===== src/rtl/circulant_word_packer.sv =====
// circulant_word_packer
// Packs IN_WIDTH-bit bytes into OUT_WIDTH-bit circulant words for the
// downstream sparse C multiplier. Bytes are placed little-endian: the first
// accepted byte of a word lands in the least significant lane.
//
// Datapath: per-lane accumulator, a byte counter, and a single output
// register (data + valid) with a valid/ready handshake on both sides.
// Only the word-completing byte can be back-pressured, so bytes 0..N-2 of
// the next word keep flowing while a finished word waits downstream.
//
// Optional feature: define CIRCULANT_WORD_PACKER_LAST_EN to add a word
// counter and the o_output_last frame marker. Without the macro the port
// and counter do not exist.

module circulant_word_packer #(
  parameter int IN_WIDTH        = 8,
  parameter int OUT_WIDTH       = 96,
  parameter int WORDS_PER_FRAME = 144
) (
  input  logic                 i_clock,
  input  logic                 i_reset,
  input  logic [IN_WIDTH-1:0]  i_input_data,
  input  logic                 i_input_valid,
  output logic                 o_input_ready,
  output logic [OUT_WIDTH-1:0] o_output_data,
  output logic                 o_output_valid,
  input  logic                 i_output_ready
`ifdef CIRCULANT_WORD_PACKER_LAST_EN
  ,
  output logic                 o_output_last
`endif
);

  // Bytes per packed word and the width of the byte counter.
  localparam int N  = OUT_WIDTH / IN_WIDTH;
  localparam int CW = (N > 1) ? $clog2(N) : 1;
  localparam logic [CW-1:0] LAST_BYTE = CW'(N - 1);

  // ------------------------------------------------------------------
  // State
  // ------------------------------------------------------------------
  logic [CW-1:0]        byte_cnt_reg;
  logic [CW-1:0]        byte_cnt_next;
  logic [IN_WIDTH-1:0]  acc_lane_reg [N];
  logic [OUT_WIDTH-1:0] data_reg;
  logic                 valid_reg;
  logic                 valid_next;

  // ------------------------------------------------------------------
  // Handshake decode
  // ------------------------------------------------------------------
  logic                 at_last_byte;  // next accepted byte completes a word
  logic                 out_can_load;  // output register is empty or draining
  logic                 accept;        // byte handshake this cycle
  logic                 load;          // completed word enters output register
  logic                 pop;           // word handshake this cycle
  logic [OUT_WIDTH-1:0] word_full;     // accumulator with the incoming byte merged

  assign at_last_byte  = (byte_cnt_reg == LAST_BYTE);
  assign out_can_load  = !valid_reg || i_output_ready;

  // Only the completing byte waits on the output register; reset holds
  // ready low so nothing is accepted while the block is being cleared.
  assign o_input_ready = !i_reset && (!at_last_byte || out_can_load);

  assign accept = i_input_valid && o_input_ready;
  assign load   = accept && at_last_byte;
  assign pop    = valid_reg && i_output_ready;

  // ------------------------------------------------------------------
  // Byte counter
  // ------------------------------------------------------------------

  // Next byte position: advance on acceptance, wrap after the last lane.
  always_comb begin
    byte_cnt_next = byte_cnt_reg;
    if (accept) begin
      if (at_last_byte) begin
        byte_cnt_next = '0;
      end else begin
        byte_cnt_next = byte_cnt_reg + CW'(1);
      end
    end
  end

  // Byte counter register; reset discards any partial word position.
  always_ff @(posedge i_clock or posedge i_reset) begin
    if (i_reset) begin
      byte_cnt_reg <= '0;
    end else begin
      byte_cnt_reg <= byte_cnt_next;
    end
  end

  // ------------------------------------------------------------------
  // Accumulator lanes
  // ------------------------------------------------------------------
  // Each lane owns one byte slot of the word. The merged view word_full
  // substitutes the incoming byte into its lane so the completing byte can
  // be loaded into the output register in the same cycle it is accepted,
  // giving one-byte-per-cycle throughput with no bubble at word boundaries.
  genvar gi;
  generate
    for (gi = 0; gi < N; gi++) begin : g_lane
      logic lane_hit;

      assign lane_hit = accept && (byte_cnt_reg == CW'(gi));

      assign word_full[gi*IN_WIDTH +: IN_WIDTH] =
        lane_hit ? i_input_data : acc_lane_reg[gi];

      // Capture the accepted byte into this lane; idle cycles leave it alone.
      always_ff @(posedge i_clock or posedge i_reset) begin
        if (i_reset) begin
          acc_lane_reg[gi] <= '0;
        end else if (lane_hit) begin
          acc_lane_reg[gi] <= i_input_data;
        end
      end
    end
  endgenerate

  // ------------------------------------------------------------------
  // Output register
  // ------------------------------------------------------------------

  // Valid rises on a load, falls on a pop without a load, otherwise holds.
  always_comb begin
    valid_next = valid_reg;
    if (load) begin
      valid_next = 1'b1;
    end else if (pop) begin
      valid_next = 1'b0;
    end
  end

  // Output word and valid; data only changes on a load so it stays stable
  // while the downstream stalls.
  always_ff @(posedge i_clock or posedge i_reset) begin
    if (i_reset) begin
      data_reg  <= '0;
      valid_reg <= 1'b0;
    end else begin
      valid_reg <= valid_next;
      if (load) begin
        data_reg <= word_full;
      end
    end
  end

  // Data is presented unconditionally; downstream qualifies with valid.
  assign o_output_data  = data_reg;
  assign o_output_valid = valid_reg;

`ifdef CIRCULANT_WORD_PACKER_LAST_EN
  // ------------------------------------------------------------------
  // Frame tracking
  // ------------------------------------------------------------------
  localparam int WCW = (WORDS_PER_FRAME > 1) ? $clog2(WORDS_PER_FRAME) : 1;
  localparam logic [WCW-1:0] LAST_WORD = WCW'(WORDS_PER_FRAME - 1);

  logic [WCW-1:0] word_cnt_reg;
  logic [WCW-1:0] word_cnt_next;
  logic           last_reg;
  logic           last_next;

  // Word index within the frame advances on every output load and wraps.
  // The last flag travels with the word it describes.
  always_comb begin
    word_cnt_next = word_cnt_reg;
    last_next     = last_reg;
    if (load) begin
      last_next = (word_cnt_reg == LAST_WORD);
      if (word_cnt_reg == LAST_WORD) begin
        word_cnt_next = '0;
      end else begin
        word_cnt_next = word_cnt_reg + WCW'(1);
      end
    end else if (pop) begin
      last_next = 1'b0;
    end
  end

  // Frame counter and last flag; reset restarts the frame at word 0.
  always_ff @(posedge i_clock or posedge i_reset) begin
    if (i_reset) begin
      word_cnt_reg <= '0;
      last_reg     <= 1'b0;
    end else begin
      word_cnt_reg <= word_cnt_next;
      last_reg     <= last_next;
    end
  end

  assign o_output_last = last_reg;
`endif

endmodule


===== config.mk =====
export PLATFORM = asap7
export DESIGN_NAME = circulant_word_packer
export DESIGN_NICKNAME = d
export VERILOG_FILES = /design/src/rtl/circulant_word_packer.sv
export SDC_FILE = /design/constraint.sdc
export NUM_CORES = 1
export LEC_CHECK = 0
export ABC_AREA = 1
export BUFFER_PORTS_ARGS = -buffer_cell BUFx3_ASAP7_75t_R
export CORE_UTILIZATION = 30
export CORNER = TC
export CTS_BUF_LIST = BUFx4_ASAP7_75t_R BUFx8_ASAP7_75t_R
export CTS_CLUSTER_DIAMETER = 50
export CTS_CLUSTER_SIZE = 28
export DETAILED_ROUTE_END_ITERATION = 7
export SYNTH_ARGS = -nofsm -noshare
export SYNTH_HDL_FRONTEND = slang
export SYNTH_SLANG_ARGS = --single-unit

===== constraint.sdc =====
# times in ps, capacitances in fF
create_clock -name i_clock -period 2990 [get_ports i_clock]
set_input_delay 598 -clock i_clock [delete_from_list [all_inputs] [get_ports i_clock]]
set_output_delay 598 -clock i_clock [all_outputs]
set_load 3 [all_outputs]

==> impl_metrics.csv, run 1 <==
group,metric,value,unit
setup_path,arrival,753,ps
clock_tree,ctsResizeCount,0,
yosys,ys_ff_latch,189,
sta,finalMaxSlewViolations,35,
yosys,synth.area.top_cells,"DFFASRHQNx1, NAND3x1, OAI21x1",
setup_path,critPathKind,"input pin to output port",
yosys,synthFlopType,"DFFASRHQNx1",
yosys,ys_types,21,
final_layout,final_core_util,35.8,%
setup_path,crit_top_cell,"BUFx3",
clock_tree,tritoncts,"done",
sta,max_slew_margin,-2.49,%
die,core,461,um^2
setup_path,crit_required,2392,ps
global_route,grt_max_degree,138,
sta,setup_tns,0,ps
global_route,grt_first_pass_wirelength,4.44,mm
sta,fin_skew,4.67,ps
clock_tree,cts.clk_slew.worst_paths,21,ps
placed_design,pre_cts_ws,1635,ps
power,p_per_area,2180,mW/mm^2
yosys,synthAdderAreaFrac,0,%
setup_path,reg2reg_slack,2565,ps
die,die_x,23.7,um
power,vdd_drop_max,0.000685,V
yosys,yosysTopAreaCell,"DFFASRHQNx1",
yosys,syn_area_per_cell,0.148,um^2
sta,tightest_slew,328,ps
drt,vias_per_cell,6.22,
global_route,overflow,0,
setup_path,critPathLaunchType,"input pin",
drt,ant_nets,0,
drt,drt_iter0_drc,138,
setup_path,crit_fanout,55,
yosys,yosys.area_share.simple,23.2,%
worst_hold_path,hp-class,"flip-flop to flip-flop",
clock_tree,clockBufferDepth,2,
clock_tree,cts_buffers,17,
clock_tree,postCtsSetupRepairBufs,0,
die,die-area,560,um^2
yosys,async_flop_share,100,%
yosys,yosysMostFrequentCell,"INVx1",
yosys,synth-compound-area-share,15.5,%
placed_design,dp_hpwl,1.76,mm
yosys,ys_top_cells_by_count,"INVx1, DFFASRHQNx1, NOR2x1, NAND3x1, OAI21x1",
setup_path,cp-end-kind,"output port",
global_route,gr-usage-all-layers,6.35,%
drt,dr.pass1.iters,4,
yosys,yosys_warnings,1,
clock_tree,postCtsHoldBufs,0,
power,finalPower,0.360,mW
placed_design,place_congestion,0.532,
sta,finalSetupViolations,0,
final_layout,drive_gt1_share,13.2,%
setup_path,slowest_stage,"INVx4",
yosys,syn_inst,949,
drt,drc,0,
power,leakage,95.3,nW
yosys,synth_top_area_share,50.9,%
die,die_h,23.7,um
sta,fmax,0.740,GHz
clock_tree,insertion_delay,68,ps
drt,routedWlPerCell,2.05,um
clock_tree,root_buffer,"BUFx8",
setup_path,cp_top_family,"buffers and inverters",
sta,post-route-period-util,45.2,%
sta,fin_ws,1639,ps
sta,grt_setup_unrepaired,"false",
setup_path,path_buf_inv,4,
drt,wl,2.83,mm
die,row_count,79,
final_layout,num_antenna_cells,0,
drt,vias,8597,
status,outcome,"complete, but fails checks",
die,start_util,30.5,%
clock_tree,htreeDepth,4,
final_layout,fin_nets,1223,
global_route,grt_pass1_vias,7980,
job,maxCapViolations,0,
setup_path,cp_cell_sequence,"BUFx3 -> INVx4 -> OAI21x1 -> INVx1 -> BUFx3",
placed_design,port_buffers,109,
clock_tree,clock-sinks,189,
yosys,synth_xor_area_share,0.114,%
die,io_pins,110,
sta,hold_violations,0,
final_layout,largest_reg_flops,96,
status,violations,"max-slew violations",
setup_path,slowest_delay,53,ps
final_layout,synthToLayoutAreaGrowth,17.2,%
sta,period_needed,1351,ps
yosys,synth_comb_area_leader,"simple AND/OR/NAND/NOR gates",
yosys,synthesis.area,141,um^2
yosys,yosysSeqAreaShare,50.9,%
cell families after synthesis:
group,count (synthesis)
xor gates and xnor gates,1
AOI/OAI and AO/OA,189
DFF,189
and+or+nand+nor,296
other,1
buffers and inverters,273
power breakdown:
| group | leakage, nW | total, mW | internal (mW) | switching, mW |
|---|---|---|---|---|
| sequential | 35.1 | 0.144 | 0.129 | 0.0158 |
| combinational | 54.2 | 0.163 | 0.0619 | 0.101 |
| clock | 6.01 | 0.0533 | 0.0225 | 0.0309 |
| total | 95.3 | 0.360 | 0.213 | 0.147 |
final cells by class:
cell class,count,area (um^2)
clock buffers,17,2.97
clock inverters,15,2.61
fillers,2148,296
inverters,212,9.33
multi-input cells,486,54.6
flip-flops and latches,189,71.6
well taps,158,4.61
tie cells,189,8.27
repair buffers,116,10.9
stage by stage:
step	hold slack [ps]	cell area, um^2	std cells
final	63.8	165	1382
after global routing	64.9	165	1382
after CTS	62.7	164	1381
after detailed placement	62.6	159	1349
after global placement	61.9	159	1349
after floorplan	59.9	149	1137
cells in the final DEF, fill, tap and decap left out, types with 9 or more instances in the layout:
master / synthesis / routed
DFFASRHQNx1: 189 / 189
TIEHIx1: 1 / 189
BUFx8: 0 / 17
BUFx3: 24 / 110
NOR2x1: 100 / 100
OAI21x1: 90 / 90
NAND3x1: 90 / 90
INVx1: 211 / 210
AO21x1: 9 / 9
AOI21x1: 88 / 88
NAND2x1: 89 / 89
path summary, 6_finish.rpt:
kind                                              from                       endpoint  cells after the start
min                        byte_cnt_reg[2]$_DFFE_PP0P_    byte_cnt_reg[2]$_DFFE_PP0P_                      1
min reg2reg                byte_cnt_reg[2]$_DFFE_PP0P_    byte_cnt_reg[2]$_DFFE_PP0P_                      1
max reg2reg                byte_cnt_reg[1]$_DFFE_PP0P_  o_output_data[56]$_DFFE_PP0P_                      7
max in group asynchronous                      i_reset  o_output_data[82]$_DFFE_PP0P_                      3
max                                            i_reset                  o_input_ready                      5
min in group asynchronous                      i_reset  o_output_data[46]$_DFFE_PP0P_                      2
metal layers:
metal	vias to the layer above	global-route usage [%]	wire length, um
M7	-	0	0
M6	0	0	0
M5	0	1.26	54
M4	68	2.47	205
M3	326	12.2	1350
M2	4996	15.4	1220
M1	3207	-	-
Power figures use the tool's default switching activity.
==> run 2, diff against run 1 <==
ABC_AREA = 0   (was 1)
clock period = 1360 ps   (was 2990 ps; I/O delays follow)
==> run 2 against run 1 <==
  * The run still ends with max-slew violations unresolved
  * Die area fell by 12%
  * Register-to-register slack got worse by 1800 ps
  * Count of clock-buffer cells in the layout rose by 2
  * Clock skew rose by 1.6 ps
  * Worst hold slack got worse by 6.6 ps
  * Flip-flop and latch count did not move
  * Global-route usage rose by 0.17 points
  * Design area fell by 12%
  * Area after synthesis fell by 13%
  * Clock power rose by 110%
  * Critical path type is now input pin to flip-flop
  * Critical endpoint is now o_output_data[18]$_DFFE_PP0P_
  * Largest cell class unchanged
  * Highest routed layer unchanged
==> impl_metrics.csv, run 2 <==
group,metric,value,unit
status,outcome,"complete, but fails checks",
status,violations,"max-slew violations",
die,die_x,22.2,um
clock_tree,postCtsHoldBufs,0,
yosys,ys_top_cells_by_count,"DFFASRHQNx1, INVx1, AO21x1, AOI21x1, AND3x1",
clock_tree,cts.clk_slew.worst_paths,21,ps
final_layout,layout_common_cells,"DFFASRHQNx1, TIEHIx1, INVx1, BUFx3, AO21x1",
sta,post-route-period-util,52.7,%
setup_path,cp-end-kind,"flip-flop",
job,maxCapViolations,0,
drt,wl,2.61,mm
drt,dr.pass1.iters,3,
die,die_h,22.2,um
power,p_clk_share,15.9,%
power,p_int,0.457,mW
clock_tree,ctsResizeCount,0,
yosys,yosysSeqAreaShare,58.5,%
global_route,overflow,0,
yosys,synthFlopType,"DFFASRHQNx1",
setup_path,crit_fanout,82,
final_layout,drive_gt1_share,20.8,%
yosys,yosysMostFrequentCell,"DFFASRHQNx1",
die,row_count,74,
clock_tree,cts_buffers,17,
yosys,syn_area_per_cell,0.157,um^2
drt,drc,0,
sta,finalSetupViolations,0,
drt,top_layer_used,"M5",
sta,tightest_slew,343,ps
yosys,ys_ff_latch,189,
drt,vias,7895,
placed_design,dp_hpwl,1.70,mm
setup_path,critPathLaunchType,"input pin",
clock_tree,postCtsSetupRepairBufs,0,
power,leakage,97.1,nW
placed_design,place_congestion,0.527,
placed_design,dpl.cell_count,1172,
power,p_comb_share,36.7,%
final_layout,num_antenna_cells,0,
sta,finalMaxSlewViolations,53,
yosys,yosysTopAreaCell,"DFFASRHQNx1",
drt,m3_length,1.26,mm
clock_tree,clockBufferDepth,2,
die,core,402,um^2
sta,hold_violations,0,
yosys,yosys_warnings,1,
yosys,synth_top_area_share,58.5,%
drt,vias_per_cell,6.57,
clock_tree,insertion_delay,82,ps
worst_hold_path,hp-class,"flip-flop to flip-flop",
global_route,gr-usage-all-layers,6.52,%
die,start_util,30.4,%
drt,wl_m2,1.07,mm
power,p_switching,0.240,mW
setup_path,crit_required,1414,ps
setup_path,critPathKind,"input pin to flip-flop",
die,io_pins,110,
yosys,ys_types,25,
sta,fmax,1.40,GHz
drt,ant_nets,0,
clock_tree,clock-sinks,189,
power,seq_power_share,47.5,%
sta,grt_setup_unrepaired,"false",
final_layout,multi_input_area,40.4,um^2
yosys,synth.area.top_cells,"DFFASRHQNx1, AOI21x1, AO21x1",
sta,fin_skew,6.23,ps
drt,drt_iter0_drc,184,
global_route,grt_first_pass_wirelength,4.01,mm
placed_design,port_buffers,109,
sta,holdWs,57.3,ps
final_layout,regArea,71.6,um^2
sta,setup_tns,0,ps
power,p_per_area,4820,mW/mm^2
yosys,synthesis.area,122,um^2
yosys,syn_inst,781,
drt,dr_wl_m4,198,um
global_route,grt_max_degree,135,
yosys,async_flop_share,100,%
final_layout,synthToLayoutAreaGrowth,18.1,%
sta,max_slew_margin,-7.09,%
final_layout,stdcell_count,1202,
final_layout,nFillCells,1896,
setup_path,arrival,771,ps
final_layout,fin_nets,1055,
drt,routedWlPerCell,2.17,um
power,vdd_drop_max,0.00113,V
clock_tree,tritoncts,"done",
clock_tree,root_buffer,"BUFx4",
setup_path,reg2reg_slack,804,ps
die,die-area,493,um^2
final_layout,largest_reg_flops,96,
global_route,grt_pass1_vias,7089,
clock_tree,htreeDepth,4,
power,switching_share,34.4,%
sta,period_needed,716,ps
==> run 2: cell types whose count changed after synthesis, moves of 65 or more <==
cell and delta:
AND3x1 +65, OAI21x1 -89, INVx1 -91, NAND3x1 -90, AO21x1 +79, NAND2x1 -69
==> run 2: through the flow <==
stage / area [um^2] / power (mW) / setup WS (ps) / util, %
after floorplan: 131 / 0.517 / 730 / -
after global placement: 140 / 0.591 / 555 / 34.8
after detailed placement: 140 / 0.593 / 554 / 34.8
after CTS: 145 / 0.701 / 640 / 35.9
after global routing: 145 / 0.721 / 617 / 35.9
final: 145 / 0.697 / 644 / 35.9
==> run 2: cells by family (layout without fill, tap and decap cells) <==
group                     count (synthesis)  count (layout)  share of synthesized area, %
DFF                                     189             189                          58.5
xor gates and xnor gates                  1               1                         0.131
buffers and inverters                   180             265                          8.49
other                                     1             189                        0.0357
and+or+nand+nor                         189             189                          14.6
AOI/OAI and AO/OA                       221             221                          18.3
==> run 2: per-layer routing <==
layer | GRT usage (%) | up-vias
M7 | 0 | -
M6 | 0 | 0
M5 | 1.78 | 0
M4 | 1.96 | 69
M3 | 12.6 | 374
M2 | 15.8 | 4596
M1 | - | 2856
==> run 2: area by class of cell <==
class | instances | area share, %
clock buffers | 19 | 2.20
clock inverters | 11 | 1.02
inverters | 122 | 3.74
multi-input cells | 411 | 27.9
flip-flops and latches | 189 | 49.5
well taps | 148 | 2.98
tie cells | 189 | 5.72
repair buffers | 113 | 6.87
==> run 2: power by group through the flow <==
stage / combinational, mW / sequential [mW] / clock, mW
after floorplan: 0.192 / 0.325 / 0
after global placement: 0.256 / 0.336 / 0
after detailed placement: 0.257 / 0.336 / 0
after CTS: 0.258 / 0.331 / 0.112
after global routing: 0.269 / 0.335 / 0.117
final: 0.255 / 0.331 / 0.111
==> run 2: worst max-delay path: stages <==
cell and delay (ps):
BUFx3 22, INVx4 55, AND5x2 57, BUFx3 89, NAND2x2 99, BUFx3 98, AOI21x1 29
==> run 2: final timing paths <==
kind / startpoint / cells past startpoint / to
hold / removal: o_output_data[17]$_DFFE_PP0P_ / 1 / o_output_data[17]$_DFFE_PP0P_
setup / recovery: i_reset / 7 / o_output_data[18]$_DFFE_PP0P_
min in group asynchronous: i_reset / 2 / acc_lane_reg[47]$_DFF_PP0_
setup reg to reg: byte_cnt_reg[0]$_DFFE_PP0P_ / 6 / o_output_data[18]$_DFFE_PP0P_
hold reg to reg: o_output_data[17]$_DFFE_PP0P_ / 1 / o_output_data[17]$_DFFE_PP0P_
max in group asynchronous: i_reset / 3 / o_output_data[77]$_DFFE_PP0P_
==> run 3, diff against run 2 <==
clock period = 666 ps   (was 1360 ps; I/O delays follow)
==> run 3 against run 2 <==
  * The flow now finishes without violations
  * Critical endpoint is now o_input_ready
  * Critical path depth is 3 lower
  * Global-route usage is 0.081 points higher
  * Clock power is 110% higher
  * Core utilization is 0.12 points higher
  * Worst hold slack hardly changed
==> impl_metrics.csv, run 3 (same netlist as run 2, synthesis figures left out) <==
group,metric,value,unit
status,outcome,"complete, no violations",
global_route,gr-usage-all-layers,6.60,%
sta,fin_skew,5.17,ps
setup_path,critPathKind,"flip-flop to output port",
clock_tree,clockBufferDepth,2,
final_layout,layout_common_cells,"DFFASRHQNx1, TIEHIx1, INVx1, BUFx3, AO21x1",
setup_path,crit_fanout,14,
drt,m3_length,1.27,mm
die,io_pins,110,
placed_design,pre_cts_ws,159,ps
die,core,402,um^2
die,start_util,30.4,%
drt,wl_m2,1.07,mm
power,vdd_drop_max,0.00238,V
clock_tree,ctsResizeCount,0,
sta,hold_violations,0,
sta,fmax,1.98,GHz
clock_tree,clock-sinks,189,
die,die-area,493,um^2
final_layout,largest_reg_flops,96,
clock_tree,htreeDepth,4,
die,die_h,22.2,um
setup_path,cp-end-kind,"output port",
sta,max_slew_margin,43.7,%
drt,top_layer_used,"M5",
placed_design,port_buffers,109,
worst_hold_path,worstHoldStart,"o_output_data[1]$_DFFE_PP0P_",
drt,vias_per_cell,6.54,
power,p_per_area,9820,mW/mm^2
setup_path,arrival,371,ps
drt,ant_nets,0,
setup_path,r2r_start,"byte_cnt_reg[0]$_DFFE_PP0P_",
job,maxCapViolations,0,
sta,period_needed,504,ps
die,die_x,22.2,um
drt,dr_wl_m4,206,um
clock_tree,root_buffer,"BUFx4",
sta,fin_ws,162,ps
worst_hold_path,hp-class,"flip-flop to flip-flop",
global_route,overflow,0,
setup_path,crit_path_start,"byte_cnt_reg[1]$_DFFE_PP0P_",
clock_tree,tritoncts,"done",
drt,dr.pass1.iters,4,
power,leakage,97.6,nW
clock_tree,postCtsSetupRepairBufs,0,
global_route,grt_pass1_vias,7183,
clock_tree,cts.clk_slew.worst_paths,20,ps
sta,tightest_slew,180,ps
final_layout,nFillCells,1945,
placed_design,place_congestion,0.534,
final_layout,num_antenna_cells,0,
global_route,grt_first_pass_wirelength,4.06,mm
drt,vias,7870,
die,row_count,74,
final_layout,drive_gt1_share,20.9,%
drt,wl,2.62,mm
sta,setup_tns,0,ps
final_layout,synthToLayoutAreaGrowth,18.5,%
final_layout,fin_nets,1057,
sta,finalMaxSlewViolations,0,
clock_tree,postCtsHoldBufs,0,
setup_path,critPathLaunchType,"flip-flop",
global_route,grt_max_degree,82,
clock_tree,cts_buffers,17,
drt,routedWlPerCell,2.17,um
placed_design,dp_hpwl,1.73,mm
drt,drt_iter0_drc,186,
sta,finalSetupViolations,0,
sta,holdWs,57.2,ps
sta,grt_setup_unrepaired,"false",
sta,post-route-period-util,75.7,%
drt,drc,0,
final_layout,final_core_util,36.1,%
power,finalPower,1.42,mW
clock_tree,insertion_delay,81,ps
setup_path,crit_required,533,ps
[run 3: critical path: stages, from the launching register on]
cell,delay [ps]
DFFASRHQNx1,101
NOR2x1,92
AND4x1,52
NOR2x1,19
BUFx3,25
[run 3: final timing paths]
| check | end | slack [ps] | cells past startpoint |
|---|---|---|---|
| max in group asynchronous | o_output_data[6]$_DFFE_PP0P_ | 432 | 3 |
| max reg2reg | o_output_data[56]$_DFFE_PP0P_ | 262 | 5 |
| min | o_output_data[1]$_DFFE_PP0P_ | 57 | 1 |
| max | o_input_ready | 162 | 4 |
| min in group asynchronous | o_output_data[24]$_DFFE_PP0P_ | 85 | 2 |
| min reg2reg | o_output_data[1]$_DFFE_PP0P_ | 57 | 1 |
[run 3: cell type report]
type                    count  area, um^2  area share, %
clock inverters            12        1.97           1.36
well taps                 148        4.32           2.97
tie cells                 189        8.27           5.70
clock buffers              18        3.00           2.07
flip-flops and latches    189        71.6           49.4
inverters                 122        5.41           3.73
multi-input cells         411        40.4           27.8
repair buffers            115        10.1           6.97
[run 3: metrics by stage]
step	instances	area (um^2)
CTS	1204	145
floorplan	969	131
global route	1204	145
detailed placement	1174	140
global placement	1174	140
finish	1204	145
[run 3: where the power goes]
part           switching (mW)  internal [mW]
logic                   0.255          0.263
clock network           0.132         0.0985
registers               0.108          0.569
total                   0.495          0.930
[run 3: layer usage]
layer	track usage [%]	vias up
M7	0	-
M6	0	0
M5	1.79	0
M4	1.58	75
M3	12.9	401
M2	16.2	4534
M1	-	2860
